===== src/rtl/multi_word_add_seq.sv =====
// multi_word_add_seq: adds two W-bit operands (W = N*WORDS) one N-bit word per
// cycle, least significant word first, using an external combinational N-bit
// adder stage driven through add_a/add_b/add_cin and read back on add_sum/add_cout.
//
// Ports:
//   clk       rising-edge clock
//   rst       synchronous active-high reset
//   start     request to add op_a + op_b + cin (accepted only in IDLE)
//   op_a      wide operand A (W bits)
//   op_b      wide operand B (W bits)
//   cin       initial carry-in
//   busy      high while in RUN or DONE
//   done      one-cycle pulse, result/cout valid
//   result    wide sum (W bits), holds its value while idle
//   cout      final carry-out
//   add_a     word to adder A input (N bits)
//   add_b     word to adder B input (N bits)
//   add_cin   carry to adder Cin
//   add_sum   adder Sum, combinational from add_a/add_b/add_cin
//   add_cout  adder Cout, combinational, same cycle

module multi_word_add_seq #(
   parameter int unsigned N     = 8,
   parameter int unsigned WORDS = 4
) (
   input  logic                 clk,
   input  logic                 rst,
   input  logic                 start,
   input  logic [N*WORDS-1:0]   op_a,
   input  logic [N*WORDS-1:0]   op_b,
   input  logic                 cin,
   output logic                 busy,
   output logic                 done,
   output logic [N*WORDS-1:0]   result,
   output logic                 cout,
   output logic [N-1:0]         add_a,
   output logic [N-1:0]         add_b,
   output logic                 add_cin,
   input  logic [N-1:0]         add_sum,
   input  logic                 add_cout
);

   localparam int unsigned W  = N * WORDS;
   localparam int unsigned IW = (WORDS > 1) ? $clog2(WORDS) : 1;
   localparam logic [IW-1:0] LAST_IDX = IW'(WORDS - 1);

   typedef enum logic [1:0] {
      S_IDLE,
      S_RUN,
      S_DONE
   } state_e;

   state_e          state_q;
   logic [W-1:0]    op_a_q;
   logic [W-1:0]    op_b_q;
   logic [W-1:0]    result_q;
   logic [IW-1:0]   idx_q;
   logic            carry_q;
   logic            cout_q;
   logic            busy_q;
   logic            done_q;
   logic [N-1:0]    add_a_q;
   logic [N-1:0]    add_b_q;

   // Word i of a wide vector; i == WORDS yields 0 (shift past the top).
   function automatic logic [N-1:0] word_of(input logic [W-1:0] v, input int unsigned i);
      word_of = N'(v >> (i * N));
   endfunction

   // Adder operands are registered one cycle ahead: they are loaded with the
   // word the next RUN cycle needs, so the adder sees stable register outputs.
   // The carry register doubles as add_cin and is cleared outside RUN.
   always_ff @(posedge clk) begin
      if (rst) begin
         state_q  <= S_IDLE;
         op_a_q   <= '0;
         op_b_q   <= '0;
         result_q <= '0;
         idx_q    <= '0;
         carry_q  <= 1'b0;
         cout_q   <= 1'b0;
         busy_q   <= 1'b0;
         done_q   <= 1'b0;
         add_a_q  <= '0;
         add_b_q  <= '0;
      end else begin
         case (state_q)
            S_IDLE: begin
               if (start) begin
                  op_a_q  <= op_a;
                  op_b_q  <= op_b;
                  carry_q <= cin;
                  idx_q   <= '0;
                  add_a_q <= word_of(op_a, 32'd0);
                  add_b_q <= word_of(op_b, 32'd0);
                  busy_q  <= 1'b1;
                  state_q <= S_RUN;
               end
            end

            S_RUN: begin
               result_q[32'(idx_q) * N +: N] <= add_sum;
               if (idx_q == LAST_IDX) begin
                  // Last word: final carry goes to cout, adder inputs go quiet.
                  cout_q  <= add_cout;
                  carry_q <= 1'b0;
                  idx_q   <= '0;
                  add_a_q <= '0;
                  add_b_q <= '0;
                  done_q  <= 1'b1;
                  state_q <= S_DONE;
               end else begin
                  carry_q <= add_cout;
                  idx_q   <= idx_q + IW'(1);
                  add_a_q <= word_of(op_a_q, 32'(idx_q) + 32'd1);
                  add_b_q <= word_of(op_b_q, 32'(idx_q) + 32'd1);
               end
            end

            S_DONE: begin
               done_q  <= 1'b0;
               busy_q  <= 1'b0;
               state_q <= S_IDLE;
            end

            default: begin
               state_q <= S_IDLE;
            end
         endcase
      end
   end

   assign busy    = busy_q;
   assign done    = done_q;
   assign result  = result_q;
   assign cout    = cout_q;
   assign add_a   = add_a_q;
   assign add_b   = add_b_q;
   assign add_cin = carry_q;

endmodule


===== config.mk =====
export PLATFORM = ihp-sg13g2
export DESIGN_NAME = multi_word_add_seq
export DESIGN_NICKNAME = d
export VERILOG_FILES = /design/src/rtl/multi_word_add_seq.sv
export SDC_FILE = /design/constraint.sdc
export NUM_CORES = 1
export LEC_CHECK = 0
export BUFFER_PORTS_ARGS = -buffer_cell sg13g2_buf_4
export CAP_MARGIN = 20
export CORE_UTILIZATION = 48
export CTS_CLUSTER_SIZE = 8
export DETAILED_ROUTE_END_ITERATION = 8
export PLACE_DENSITY = 0.88
export SLEW_MARGIN = 5
export SYNTH_ARGS = -nofsm -noshare
export SYNTH_HDL_FRONTEND = slang
export SYNTH_SLANG_ARGS = --single-unit

===== constraint.sdc =====
create_clock -name clk -period 0.9 [get_ports clk]
set_input_delay 0.09 -clock clk [delete_from_list [all_inputs] [get_ports clk]]
set_output_delay 0.09 -clock clk [all_outputs]
set_load 0.02 [all_outputs]

After elaboration in Yosys (flattened, before gate mapping)
Cells that the tools add are included.
- register bits: 120
- word-level logic and storage cells: 53
- output and inout port bits: 52
- shifts and indexed selects: 4
- mux-type cells: 20
- equal/unequal tests: 5
- reductions and logical operators: 10
- add/sub/neg operators: 3
- operator list (operator ; number):
    5-bit negator with 34-bit output ; 1
    8-bit by 34-bit variable shift with 32-bit output, first input constant ; 1
    8-bit by 34-bit indexed part select with 32-bit output ; 1
    32-bit bitwise mux ; 1
    8-bit 2-to-1 mux ; 4
    8-bit case mux with 2 select lines ; 2
    32-bit by 32-bit >> shifter with 8-bit output ; 1
    32-bit by 6-bit >> shifter with 8-bit output ; 1
    2-bit AND reduction ; 6
    2-bit 2-to-1 mux ; 4
    2-bit case mux with 2 select lines ; 2
    1-bit case mux with 2 select lines ; 3
    2-bit nonzero test ; 3
    2-bit == test, second input constant ; 2
    1-bit 2-to-1 mux ; 4
    2-bit != test, second input constant ; 2
    2-bit by 1-bit adder with 3-bit output, second input constant ; 1
    2-bit by 1-bit adder with 2-bit output, second input constant ; 1
    2-bit by 1-bit == test with 1-bit output, second input constant ; 1
    2-bit zero test ; 1

Depth between registers and ports, before layout
Gate-level depths: netlist (run 1).
- depth in word-level cells: 4
- mapped depth: 7
- mapped depth without buffers: 4

Least setup slack after synthesis (run 1)
OpenSTA, ideal clock, no wires.
- path type: reg2reg
- start: reg idx_q[1]
- end: reg add_a_q[7], in the netlist add_a[7]
- data required time: 0.762 ns
- clock period less this slack: 0.967 ns
- slack: -0.067 ns
- data arrival time: 0.829 ns
- library setup time: 0.138 ns
- stages on the path, launching flop included: 7
- path through: dfrbpq_1 buf_16 nor2b_2 and2_2 buf_8 a221oi_1 a221oi_1
- longest elaborated chain between the ends: 4
- elaborated cells on any way between the ends: 5
- RTL lines (what ; line ; source):
    start: declaration ; 57 ; logic [IW-1:0] idx_q;
    start signal: assignment ; 114 ; idx_q <= idx_q + IW'(1);
    2-bit by 1-bit adder with 3-bit output ; 115 ; add_a_q <= word_of(op_a_q, 32'(idx_q) + 32'd1);
    32-bit by 32-bit >> shifter with 8-bit output ; 67 ; word_of = N'(v >> (i * N));
    8-bit 2-to-1 mux (*) ; 103 ; if (idx_q == LAST_IDX) begin
    8-bit case mux with 2 select lines (*) ; 87 ; case (state_q)
    end signal: assignment ; 94 ; add_a_q <= word_of(op_a, 32'd0);
    end signal: assignment ; 115 ;
    end: declaration ; 62 ; logic [N-1:0] add_a_q;
Mark *: on every way between the ends. The rest lies on a longest branch, timed or not.
A chain may end at the register's enable or synchronous reset.

Worst setup path in the final report (run 1)
- start: reg idx_q[0]
- end: reg add_b_q[5], in the netlist add_b[5]
- longest elaborated chain between the ends: 4
- elaborated cells on any way between the ends: 5
- RTL lines (what ; line ; source):
    2-bit by 1-bit adder with 3-bit output ; 116 ; add_b_q <= word_of(op_b_q, 32'(idx_q) + 32'd1);
    32-bit by 6-bit >> shifter with 8-bit output ; 67 ;
    8-bit 2-to-1 mux (*) ; 103 ;
    8-bit case mux with 2 select lines (*) ; 87 ;
    end signal: assignment ; 95 ; add_b_q <= word_of(op_b, 32'd0);
    end signal: assignment ; 116 ;
    end: declaration ; 63 ; logic [N-1:0] add_b_q;
Marked as above.

==> results of run 1 <==
[synthesized netlist by cell type]
| master | n |
|---|---|
| sg13g2_nor2_2 | 3 |
| sg13g2_nand2_2 | 1 |
| sg13g2_and2_1 | 1 |
| sg13g2_nand2_1 | 149 |
| sg13g2_nor3_1 | 2 |
| sg13g2_a21oi_1 | 79 |
| sg13g2_nor2b_2 | 4 |
| sg13g2_and2_2 | 1 |
| sg13g2_nand2b_1 | 9 |
| sg13g2_tiehi | 1 |
| sg13g2_buf_1 | 14 |
| sg13g2_nor2_1 | 23 |
| sg13g2_buf_8 | 10 |
| sg13g2_buf_2 | 14 |
| sg13g2_mux2_1 | 24 |
| sg13g2_nor2b_1 | 9 |
| sg13g2_nand3b_1 | 1 |
| sg13g2_a22oi_1 | 1 |
| sg13g2_a21o_1 | 5 |
| sg13g2_buf_4 | 2 |
| sg13g2_buf_16 | 1 |
| sg13g2_nor4_1 | 12 |
| sg13g2_and3_1 | 1 |
| sg13g2_dfrbpq_1 | 104 |
| sg13g2_inv_2 | 1 |
| sg13g2_or2_1 | 1 |
| sg13g2_nand3_1 | 4 |
| sg13g2_inv_1 | 6 |
| sg13g2_a221oi_1 | 22 |
[sequential cells by signal, summed over array words and instances (netlist names)]
| signal | count |
|---|---|
| op_b_q | 24 |
| add_cin | 1 |
| result | 32 |
| cout | 1 |
| add_b | 8 |
| busy | 1 |
| op_a_q | 24 |
| add_a | 8 |
| state_q | 2 |
| done | 1 |
| idx_q | 2 |
[per-layer routing]
metal / vias up / share of wire (%)
Metal5: - / 0.11
Metal4: 4 / 8.9
Metal3: 339 / 36
Metal2: 2679 / 55
Metal1: 2467 / -
[logic make-up after synthesis]
family,after synthesis,share of synthesized area (%)
AND/OR/NAND/NOR,221,19.5
other,1,0.0809
buffers and inverters,48,6.45
multiplexers,24,4.85
flip-flops,104,56.8
AO/OA/AOI/OAI,107,12.4
[stage by stage]
step	TNS, ps	setup WS, ps
4_1_cts	-1930	-104
3_3_place_gp	-2860	-89.6
6_report	-8160	-191
5_1_grt	-12650	-211
2_1_floorplan	-79.4	-39.7
3_5_place_dp	-6090	-149
[worst register-to-register path: stages (launching register included)]
cell	delay, ps
sg13g2_dfrbpq_2	220
sg13g2_buf_8	100
sg13g2_mux2_1	190
sg13g2_a221oi_1	270
sg13g2_nor4_2	90
sg13g2_a21o_1	120
[worst paths after layout]
path / startpoint / end / slack, ps / depth (start not counted)
hold reg to reg: result[24]$_SDFFE_PP0P_ / result[24]$_SDFFE_PP0P_ / 300 / 2
hold / removal: op_b[3] / add_b[3]$_SDFFE_PP0P_ / 20 / 4
setup / recovery: idx_q[0]$_SDFFE_PP0P_ / add_b[5]$_SDFFE_PP0P_ / -190 / 5
setup reg to reg: idx_q[0]$_SDFFE_PP0P_ / add_b[5]$_SDFFE_PP0P_ / -190 / 5
[report_power, final]
| group | switching (mW) | internal, mW |
|---|---|---|
| Combinational | 0.747 | 0.901 |
| Clock | 1.29 | 1.46 |
| Sequential | 0.112 | 6.51 |
[area by class of cell]
type | count | area share [%]
clock buffer | 24 | 2.91
clock inverter | 8 | 0.286
inverter | 7 | 0.262
multi-input combinational | 352 | 27.5
sequential | 104 | 33.5
tie | 104 | 4.96
timing repair buffer | 296 | 30.6
[timing repair]
action,4_1_cts,5_1_grt
setup buffers,16,14
endpoints found under the hold margin,83,0
gates resized for setup,134,136
hold buffers,66,0
setup endpoints to repair,100,102
pin swaps,71,73
==> impl_results.md, run 1 <==
- Outcome: complete, but fails checks
- Failing checks: max-fanout violations, negative setup slack
- Die Y-Extent: 172 um
- Count of non-filler cells in the finished layout: 895
- Metal3 Track Usage GR: 15.0%
- CTS Root Cell: sg13g2_buf_4
- Syn. warnings: 1
- Sequential-to-total area share from yosys stat: 56.8%
- Die Area: 0.0295 mm^2
- Placed cell count: 770
- Max-fanout violation count: 1
- Placement Rows: 35
- Latest clock arrival within the worst-skew pair: 350 ps
- Total Routed Length: 29.4 mm
- Metal2 capacity usage during global routing: 32.6%
- Iteration-0 DRC count of the detailed router: 503
- Leading cell type in the layout, fill and taps excluded: sg13g2_buf_4
- Tap cell count: 0
- Required time of the critical path: 1130 ps
- Peak clock frequency supported by timing: 916 MHz
- Number of CTS-inserted buffers: 17
- Mapped Cells: 505
- Commonest cells after routing, fill and taps aside: sg13g2_buf_4 (133), sg13g2_nand2_2 (114), sg13g2_tiehi (104)
- Metal2 routed wirelength after detailed routing: 16.1 mm
- Unrepaired setup endpoints after global routing: true
- Crit-path cells: buf_8 > mux2_1 > a221oi_1 > nor4_2 > a21o_1
- Wire length per cell: 32.8 um
- Endpoint type of the worst setup path: flop
- Remaining Overflow, GRT: 0
- Buffers and inverters on the worst path: 1
- Largest stage delay, worst path: 270 ps
- Final estimated routing congestion in global placement: 0.538
- Overall global routing resource usage: 11.6%
- Setup CP Type: reg2reg
- Layout Cell Area excl Fill: 0.0152 mm^2
- Layout Nets: 959
- Clock transition at the register clock pins on the worst setup and hold paths after CTS: 40 ps
- Pin count of the biggest net entering global routing: 17
- Cell Pwr Density: 724 mW/mm^2
- Port Buffers: 128
- Count of vias placed by the detailed router: 5489
- Layer with the highest usage: Metal2
- Post-layout util: 84.4%
- Total Metal3 wirelength after detailed routing: 10.6 mm
- DRC violation count after routing: 0
- Biggest area consumer among synthesized cells: sg13g2_dfrbpq_1
- H-tree depth reported by CTS: 4
- Slowest cell on crit path: sg13g2_a221oi_1
- Effective utilization at floorplan: 49.7%
- Clock tree from TritonCTS: done
- Setup violations, final: 101
- Worst path top cell family by delay: compound AO/OA/AOI/OAI gates
- Ant. Diodes: 0
- Sequential Area: 0.00510 mm^2
- Initial antenna violation count: 0
- Wire length of the first global-routing pass: 37.9 mm
- Worst Setup Start Kind: flop
- Count of endpoints failing hold in the final timing report: 0
- Number of filler cells placed in the layout: 495
- Class of the tightest hold or removal check: in2reg
- Synthesized area: 0.00897 mm^2
- Number of unique standard cell types used by synthesis: 29
- Floorplan Core Area: 0.0180 mm^2
- Number of sinks handled by clock tree synthesis: 104
- Routed vias/inst: 6.13
- Pre-Repair DR Iteration Count: 4
- Worst max-slew margin expressed relative to the limit: 88.3%
- Post-layout worst setup margin: -191 ps
- Count of antenna-violating nets left after detailed routing: 0
- Post-layout min period: 1090 ps
- Share of post-route cells with drive strength above 1: 46.8%
- Max-cap violations: 0
- Via count of the first global-routing pass: 5153
- Syn_area_per_cell: 17.8 um^2
- Die span in x: 172 um
- Share of the synthesized area in the top cell type: 56.8%
- Maximum clock skew at final layout: 11.0 ps
- Maximum number of buffers from clock root to sink: 2
- Synth area leaders: sg13g2_dfrbpq_1 (57%), sg13g2_nand2_1 (12%), sg13g2_a21oi_1 (8.0%)
- Global routing usage on Metal4: 0.785%
- Metal4 WL post-DR: 2.62 mm
- Period Utilization, post-route: 121%
- Max Transition Viols Final: 0
- Static leakage power: 364 nW
- Actual transition at the worst max-transition pin: 294 ps
- Number of top-level pins: 129
- HPWL after DPL: 16.2 mm
- Yosys reg bits: 104
- Area used by multi-input combinational logic: 0.00418 mm^2
- Overall power: 11.0 mW
- Placed Area: 0.0119 mm^2
- Arrival time of data at the critical path endpoint: 1320 ps
- Maximum vdd drop: 12.5 mV
- Highest net fanout along the worst path: 7
- Layout-stage area growth over the synthesis result: 69.7%
- Fin Hold WS: 20.1 ps
Note: power is estimated with default switching activity, not from simulation.
==> run 2: changes to the inputs <==
==> constraint.sdc (replaced) <==
create_clock -name clk -period 0.9 [get_ports clk]
set_input_delay 0 -clock clk [delete_from_list [all_inputs] [get_ports clk]]
set_output_delay 0 -clock clk [all_outputs]
set_load 0.02 [all_outputs]
==> impl_results.md, run 2 (synthesized netlist as in run 1, its figures left out) <==
- Source of the worst register-to-register timing path: idx_q[0]$_SDFFE_PP0P_
- Slowest cell on crit path: sg13g2_a221oi_1
- Placed Area: 0.0119 mm^2 (+0.26%)
- Peak clock frequency supported by timing: 840 MHz (-8.3%)
- Floorplan Core Area: 0.0180 mm^2 (unchanged)
- Port Buffers: 128 (unchanged)
- Max Transition Viols Final: 0 (unchanged)
- Static leakage power: 355 nW (-2.4%)
- Number of sinks handled by clock tree synthesis: 104 (unchanged)
- Iteration-0 DRC count of the detailed router: 601 (+19%)
- Wire length per cell: 35.1 um (+7.0%)
- Worst hold endpoint: add_b[0]$_SDFFE_PP0P_
- Leading cell type in the layout, fill and taps excluded: sg13g2_buf_4
- Outcome: complete, but fails checks
- Setup violations, final: 102 (+0.99%)
- Layout Cell Area excl Fill: 0.0154 mm^2 (+0.95%)
- Failing checks: max-fanout violations, negative setup slack
- Count of non-filler cells in the finished layout: 904 (+1.0%)
- Post-layout worst setup margin: -290 ps (-98.9 ps)
- Share of post-route cells with drive strength above 1: 45.9% (-0.91 points)
- Count of endpoints failing hold in the final timing report: 0 (unchanged)
- Post-layout min period: 1190 ps (+98.9 ps)
- Count of vias placed by the detailed router: 5666 (+3.2%)
- Period Utilization, post-route: 132% (+11 points)
- Remaining Overflow, GRT: 0 (unchanged)
- CTS Root Cell: sg13g2_buf_4
- Actual transition at the worst max-transition pin: 293 ps (-0.734 ps)
- Pre-Repair DR Iteration Count: 4 (unchanged)
- Maximum number of buffers from clock root to sink: 2 (unchanged)
- Endpoint type of the worst setup path: flop
- Initial antenna violation count: 0 (unchanged)
- Worst Setup Start Kind: flop
- Latest clock arrival within the worst-skew pair: 350 ps (about the same)
- Setup CP Type: reg2reg
- DRC violation count after routing: 0 (unchanged)
- Post-Route Setup TNS: -11070 ps (-2910 ps)
- Number of flip-flops under the largest register name: 32 (unchanged)
- Overall global routing resource usage: 12.7% (+1.1 points)
- Required time of the critical path: 1130 ps (about the same)
- Die Area: 0.0295 mm^2 (unchanged)
- Cell Pwr Density: 723 mW/mm^2 (-0.12%)
- Max-cap violations: 0 (unchanged)
- Unrepaired setup endpoints after global routing: true
- Crit-path cells: buf_8 > buf_1 > mux2_1 > a221oi_1 > nor4_2 > a21o_1
- Placement Rows: 35 (unchanged)
- Worst max-slew margin expressed relative to the limit: 88.3% (about the same)
- Commonest cells after routing, fill and taps aside: sg13g2_buf_4 (133), sg13g2_tiehi (104), sg13g2_dfrbpq_1 (100)
- Die Y-Extent: 172 um (unchanged)
- Layout Nets: 968 (+0.94%)
- Reg2reg setup slack: -290 ps (-100 ps)
- Largest stage delay, worst path: 250 ps (-20 ps)
- Count of antenna-violating nets left after detailed routing: 0 (unchanged)
- Minimum setup slack after placement: -138 ps (+10.2 ps)
- Highest net fanout along the worst path: 6 (-1)
- Die span in x: 172 um (unchanged)
- Layout-stage area growth over the synthesis result: 71.3%
- Overall power: 11.1 mW (+0.83%)
- Class of the tightest hold or removal check: in2reg
- Number of top-level pins: 129 (unchanged)
- Cells on worst reg2reg path: 6 (+1)
- Hold path startpoint: op_b[0]
- Clock tree from TritonCTS: done
- Tap cell count: 0 (unchanged)
- Ant. Diodes: 0 (unchanged)
- Total Routed Length: 31.7 mm (+8.1%)
- Number of CTS-inserted buffers: 17 (unchanged)
- Via count of the first global-routing pass: 5370 (+4.2%)
- Pin count of the biggest net entering global routing: 17 (unchanged)
- R2r endpoint: add_b[2]$_SDFFE_PP0P_
- H-tree depth reported by CTS: 4 (unchanged)
- Arrival time of data at the critical path endpoint: 1420 ps (+100 ps)
- Placed cell count: 770 (unchanged)
- Final estimated routing congestion in global placement: 0.523 (-2.9%)
- Wire length of the first global-routing pass: 41.2 mm (+8.5%)
- Routed vias/inst: 6.27 (+2.2%)
- Effective utilization at floorplan: 49.7% (unchanged)
- Maximum vdd drop: 10.2 mV (-19%)
- Max-fanout violation count: 1 (unchanged)
- Cell depth of the worst hold path: 4 (unchanged)
- HPWL after DPL: 16.4 mm (+1.4%)
- Maximum clock skew at final layout: 10.9 ps (-0.132 ps)
- Clock transition at the register clock pins on the worst setup and hold paths after CTS: 40 ps (about the same)
==> run 2: timing repair <==
item | 4_1_cts | 5_1_grt
gates resized for setup | 131 | 136
endpoints found under the setup margin | 101 | 104
endpoints found under the hold margin | 96 | 1
pin swaps | 86 | 79
setup buffers | 19 | 18
cloned | 0 | 0
hold buffers | 71 | 1
==> run 2: metal layers <==
| layer | wire [um] | vias up | track usage, % |
|---|---|---|---|
| Metal1 | - | 2477 | - |
| Metal2 | 16700 | 2743 | 35.3 |
| Metal3 | 11200 | 442 | 16.1 |
| Metal4 | 3830 | 4 | 1.59 |
| Metal5 | 45 | - | 0 |
==> run 2: power breakdown <==
| group | internal (mW) | total (mW) | switching (mW) |
|---|---|---|---|
| registers | 6.51 | 6.62 | 0.114 |
| logic | 0.944 | 1.74 | 0.800 |
| clock network | 1.46 | 2.75 | 1.29 |
| total | 8.91 | 11.1 | 2.20 |
==> run 2: critical path, delay by kind of cell (launching register included) <==
kind / cells / cell delay, ps
AO/OA/AOI/OAI: 2 / 380
flip-flops: 1 / 220
buffers and inverters: 2 / 200
multiplexers: 1 / 180
AND/OR/NAND/NOR: 1 / 110
==> run 2: how the worst max path moves through the flow <==
stage                     startpoint                    end  slack (ps)  cells past startpoint
6_report       idx_q[0]$_SDFFE_PP0P_  add_b[2]$_SDFFE_PP0P_        -290                      6
5_1_grt        idx_q[0]$_SDFFE_PP0P_  add_b[2]$_SDFFE_PP0P_        -290                      6
4_1_cts        idx_q[0]$_SDFFE_PP0P_  add_b[4]$_SDFFE_PP0P_         -70                      5
3_5_place_dp   idx_q[0]$_SDFFE_PP0P_  add_b[5]$_SDFFE_PP0P_        -140                      6
3_3_place_gp   idx_q[0]$_SDFFE_PP0P_  add_b[3]$_SDFFE_PP0P_         -90                      6
2_1_floorplan  idx_q[1]$_SDFFE_PP0P_  add_a[7]$_SDFFE_PP0P_         -40                      6
==> run 2: cell type report <==
| cell class | count | area [um^2] |
|---|---|---|
| sequential | 104 | 5100 |
| timing repair buffer | 305 | 4800 |
| multi-input combinational | 352 | 4190 |
| fill | 479 | 2660 |
| tie | 104 | 755 |
| clock buffer | 24 | 443 |
| clock inverter | 8 | 43.5 |
| inverter | 7 | 39.9 |
==> run 2: through the flow <==
stage	util, %	hold WS (ps)
floorplan	-	106
global placement	66.2	171
detailed placement	66.2	176
CTS	80.4	0.145
global route	85.2	38.7
finish	85.2	29.9
==> run 3: changes to the inputs <==
CORE_UTILIZATION = 54   (was 48)
PLACE_DENSITY = 0.93   (was 0.88)
clock period = 1.3 ns   (was 0.9 ns; I/O delays follow)
==> impl_results.md, run 3 (synthesized netlist as in run 1, its figures left out) <==
- Outcome: complete, but fails checks
- Failing checks: max-fanout violations
- Layout-stage area growth over the synthesis result: 46.3%
- Clock transition at the register clock pins on the worst setup and hold paths after CTS: 40 ps (about the same)
- Minimum setup slack after placement: 169 ps (+307 ps)
- Pre-Repair DR Iteration Count: 5 (+1)
- Via count of the first global-routing pass: 4823 (-10%)
- Total Metal3 wirelength after detailed routing: 8.38 mm (-25%)
- Initial antenna violation count: 0 (unchanged)
- Die Area: 0.0269 mm^2 (-8.9%)
- Count of non-filler cells in the finished layout: 847 (-6.3%)
- Post-layout util: 81.8% (-3.4 points)
- Count of antenna-violating nets left after detailed routing: 0 (unchanged)
- Latest clock arrival within the worst-skew pair: 340 ps (about the same)
- Cells on worst reg2reg path: 6 (unchanged)
- Tap cell count: 0 (unchanged)
- Max-cap violations: 0 (unchanged)
- Maximum number of buffers from clock root to sink: 2 (unchanged)
- Unrepaired setup endpoints after global routing: false
- Iteration-0 DRC count of the detailed router: 327 (-46%)
- Wire length of the first global-routing pass: 33.9 mm (-18%)
- Maximum clock skew at final layout: 4.10 ps (-6.81 ps)
- Post-layout min period: 1230 ps (+44.3 ps)
- Leading cell type in the layout, fill and taps excluded: sg13g2_nand2_1
- Actual transition at the worst max-transition pin: 252 ps (-41.4 ps)
- Die Y-Extent: 164 um (-4.6%)
- Port Buffers: 128 (unchanged)
- Max Transition Viols Final: 0 (unchanged)
- Layout Cell Area excl Fill: 0.0131 mm^2 (-15%)
- Highest net fanout along the worst path: 8 (+2)
- Pin count of the biggest net entering global routing: 17 (unchanged)
- Count of vias placed by the detailed router: 4779 (-16%)
- Clock tree from TritonCTS: done
- Final estimated routing congestion in global placement: 0.519 (-0.69%)
- Total Routed Length: 22.0 mm (-31%)
- Number of top-level pins: 129 (unchanged)
- DRC violation count after routing: 0 (unchanged)
- Endpoint type of the worst setup path: flop
- Layout Nets: 918 (-5.2%)
- Static leakage power: 307 nW (-14%)
- Number of sinks handled by clock tree synthesis: 104 (unchanged)
- Number of CTS-inserted buffers: 17 (unchanged)
- Endpoint of the worst setup timing path: op_a_q[23]$_SDFFE_PP0P_
- Metal2 routed wirelength after detailed routing: 12.3 mm (-26%)
- Post-Route Setup TNS: 0 ps (+11070 ps)
- Floorplan Core Area: 0.0160 mm^2 (-11%)
- Setup CP Type: reg2reg
- Placed cell count: 750 (-2.6%)
- Commonest cells after routing, fill and taps aside: sg13g2_nand2_1 (149), sg13g2_buf_4 (130), sg13g2_dfrbpq_1 (104), sg13g2_tiehi (104), sg13g2_a21oi_1 (79)
- Worst Setup Start Kind: flop
- Source of the worst register-to-register timing path: state_q[0]$_SDFFE_PP0P_
- Die span in x: 164 um (-4.6%)
- Arrival time of data at the critical path endpoint: 1450 ps (+30 ps)
- CTS Root Cell: sg13g2_buf_4
- Placed Area: 0.0115 mm^2 (-3.8%)
- Reg2reg setup slack: 70 ps (+360 ps)
- Share of post-route cells with drive strength above 1: 19.7% (-26 points)
- Crit path from: state_q[0]$_SDFFE_PP0P_
- Class of the tightest hold or removal check: in2reg
- Number of flip-flops under the largest register name: 32 (unchanged)
- Metal4 WL post-DR: 1.22 mm (-68%)
- Required time of the critical path: 1520 ps (+390 ps)
- Remaining Overflow, GRT: 0 (unchanged)
- Placement Rows: 33 (-5.7%)
- Post-layout worst setup margin: 65.5 ps (+356 ps)
- Maximum vdd drop: 7.81 mV (-23%)
- Ant. Diodes: 0 (unchanged)
- Overall global routing resource usage: 11.3% (-1.4 points)
- Cell Pwr Density: 543 mW/mm^2 (-25%)
- Setup violations, final: 0 (-100%)
- Wire length per cell: 25.9 um (-26%)
- Routed vias/inst: 5.64 (-10%)
- HPWL after DPL: 15.7 mm (-3.9%)
- Effective utilization at floorplan: 55.9% (+6.2 points)
- Period Utilization, post-route: 95.0% (-37 points)
- Worst max-slew margin expressed relative to the limit: 90.0% (+1.7 points)
- Count of endpoints failing hold in the final timing report: 0 (unchanged)
- Peak clock frequency supported by timing: 810 MHz (-3.6%)
- Max-fanout violation count: 1 (unchanged)
- R2r endpoint: op_a_q[23]$_SDFFE_PP0P_
- Number of filler cells placed in the layout: 548 (+14%)
- H-tree depth reported by CTS: 4 (unchanged)
## run 3: cell types whose count changed in the layout (fill, tap and decap cells not counted), sizes merged
| cell | change |
|---|---|
| buf | -57 |
## run 3: cell type report
type                    count  area (um^2)  area share [%]
clock inverters             8         43.5           0.332
clock buffers              17          392            2.99
flip-flops and latches    104         5090            38.8
tie cells                 104          755            5.75
inverters                   7         39.9           0.304
multi-input cells         352         3300            25.1
repair buffers            255         3500            26.7
## run 3: worst min path at each step
stage              from                 endpoint  cells past startpoint
2_1_floorplan  add_cout        cout$_SDFFE_PP0P_                      2
3_3_place_gp   op_a[16]  op_a_q[16]$_SDFFE_PP0P_                      3
3_5_place_dp   op_a[22]  op_a_q[22]$_SDFFE_PP0P_                      3
4_1_cts         op_b[1]    add_b[1]$_SDFFE_PP0P_                      4
5_1_grt         op_b[1]    add_b[1]$_SDFFE_PP0P_                      4
6_report        op_b[1]    add_b[1]$_SDFFE_PP0P_                      4
## run 3: metrics by stage
step | hold WS, ps | power [mW]
floorplan | 106 | 4.97
global placement | 172 | 5.24
detailed placement | 177 | 5.27
CTS | 10.3 | 7.10
global route | 32.2 | 7.33
finish | 32.9 | 7.12
## run 3: critical path, stage by stage, from the launching register on
cell                  delay [ps]
sg13g2_dfrbpq_1              210
sg13g2_nor2b_2               100
sg13g2_nor2b_2               160
sg13g2_buf_4                 140
sg13g2_nand2_1                60
sg13g2_a21oi_1                60
sg13g2_dlygate4sd3_1         370
## run 3: routing by layer
metal	vias up	share of wire [%]	global-route usage, %
Metal5	-	0.14	0
Metal4	4	5.6	0.408
Metal2	2211	56	31.6
Metal3	203	38	15.1
Metal1	2361	-	-
## run 3: report_power, final
part | internal (mW) | switching, mW | total [mW]
combinational | 0.449 | 0.372 | 0.822
sequential | 4.51 | 0.0653 | 4.57
clock | 0.947 | 0.778 | 1.73
total | 5.91 | 1.22 | 7.12
## run 3: repair_timing
item	CTS	global route
setup endpoints to repair	0	3
hold endpoints to repair	97	0
hold buffers	72	0
gates resized for setup	0	3
setup buffers	0	0
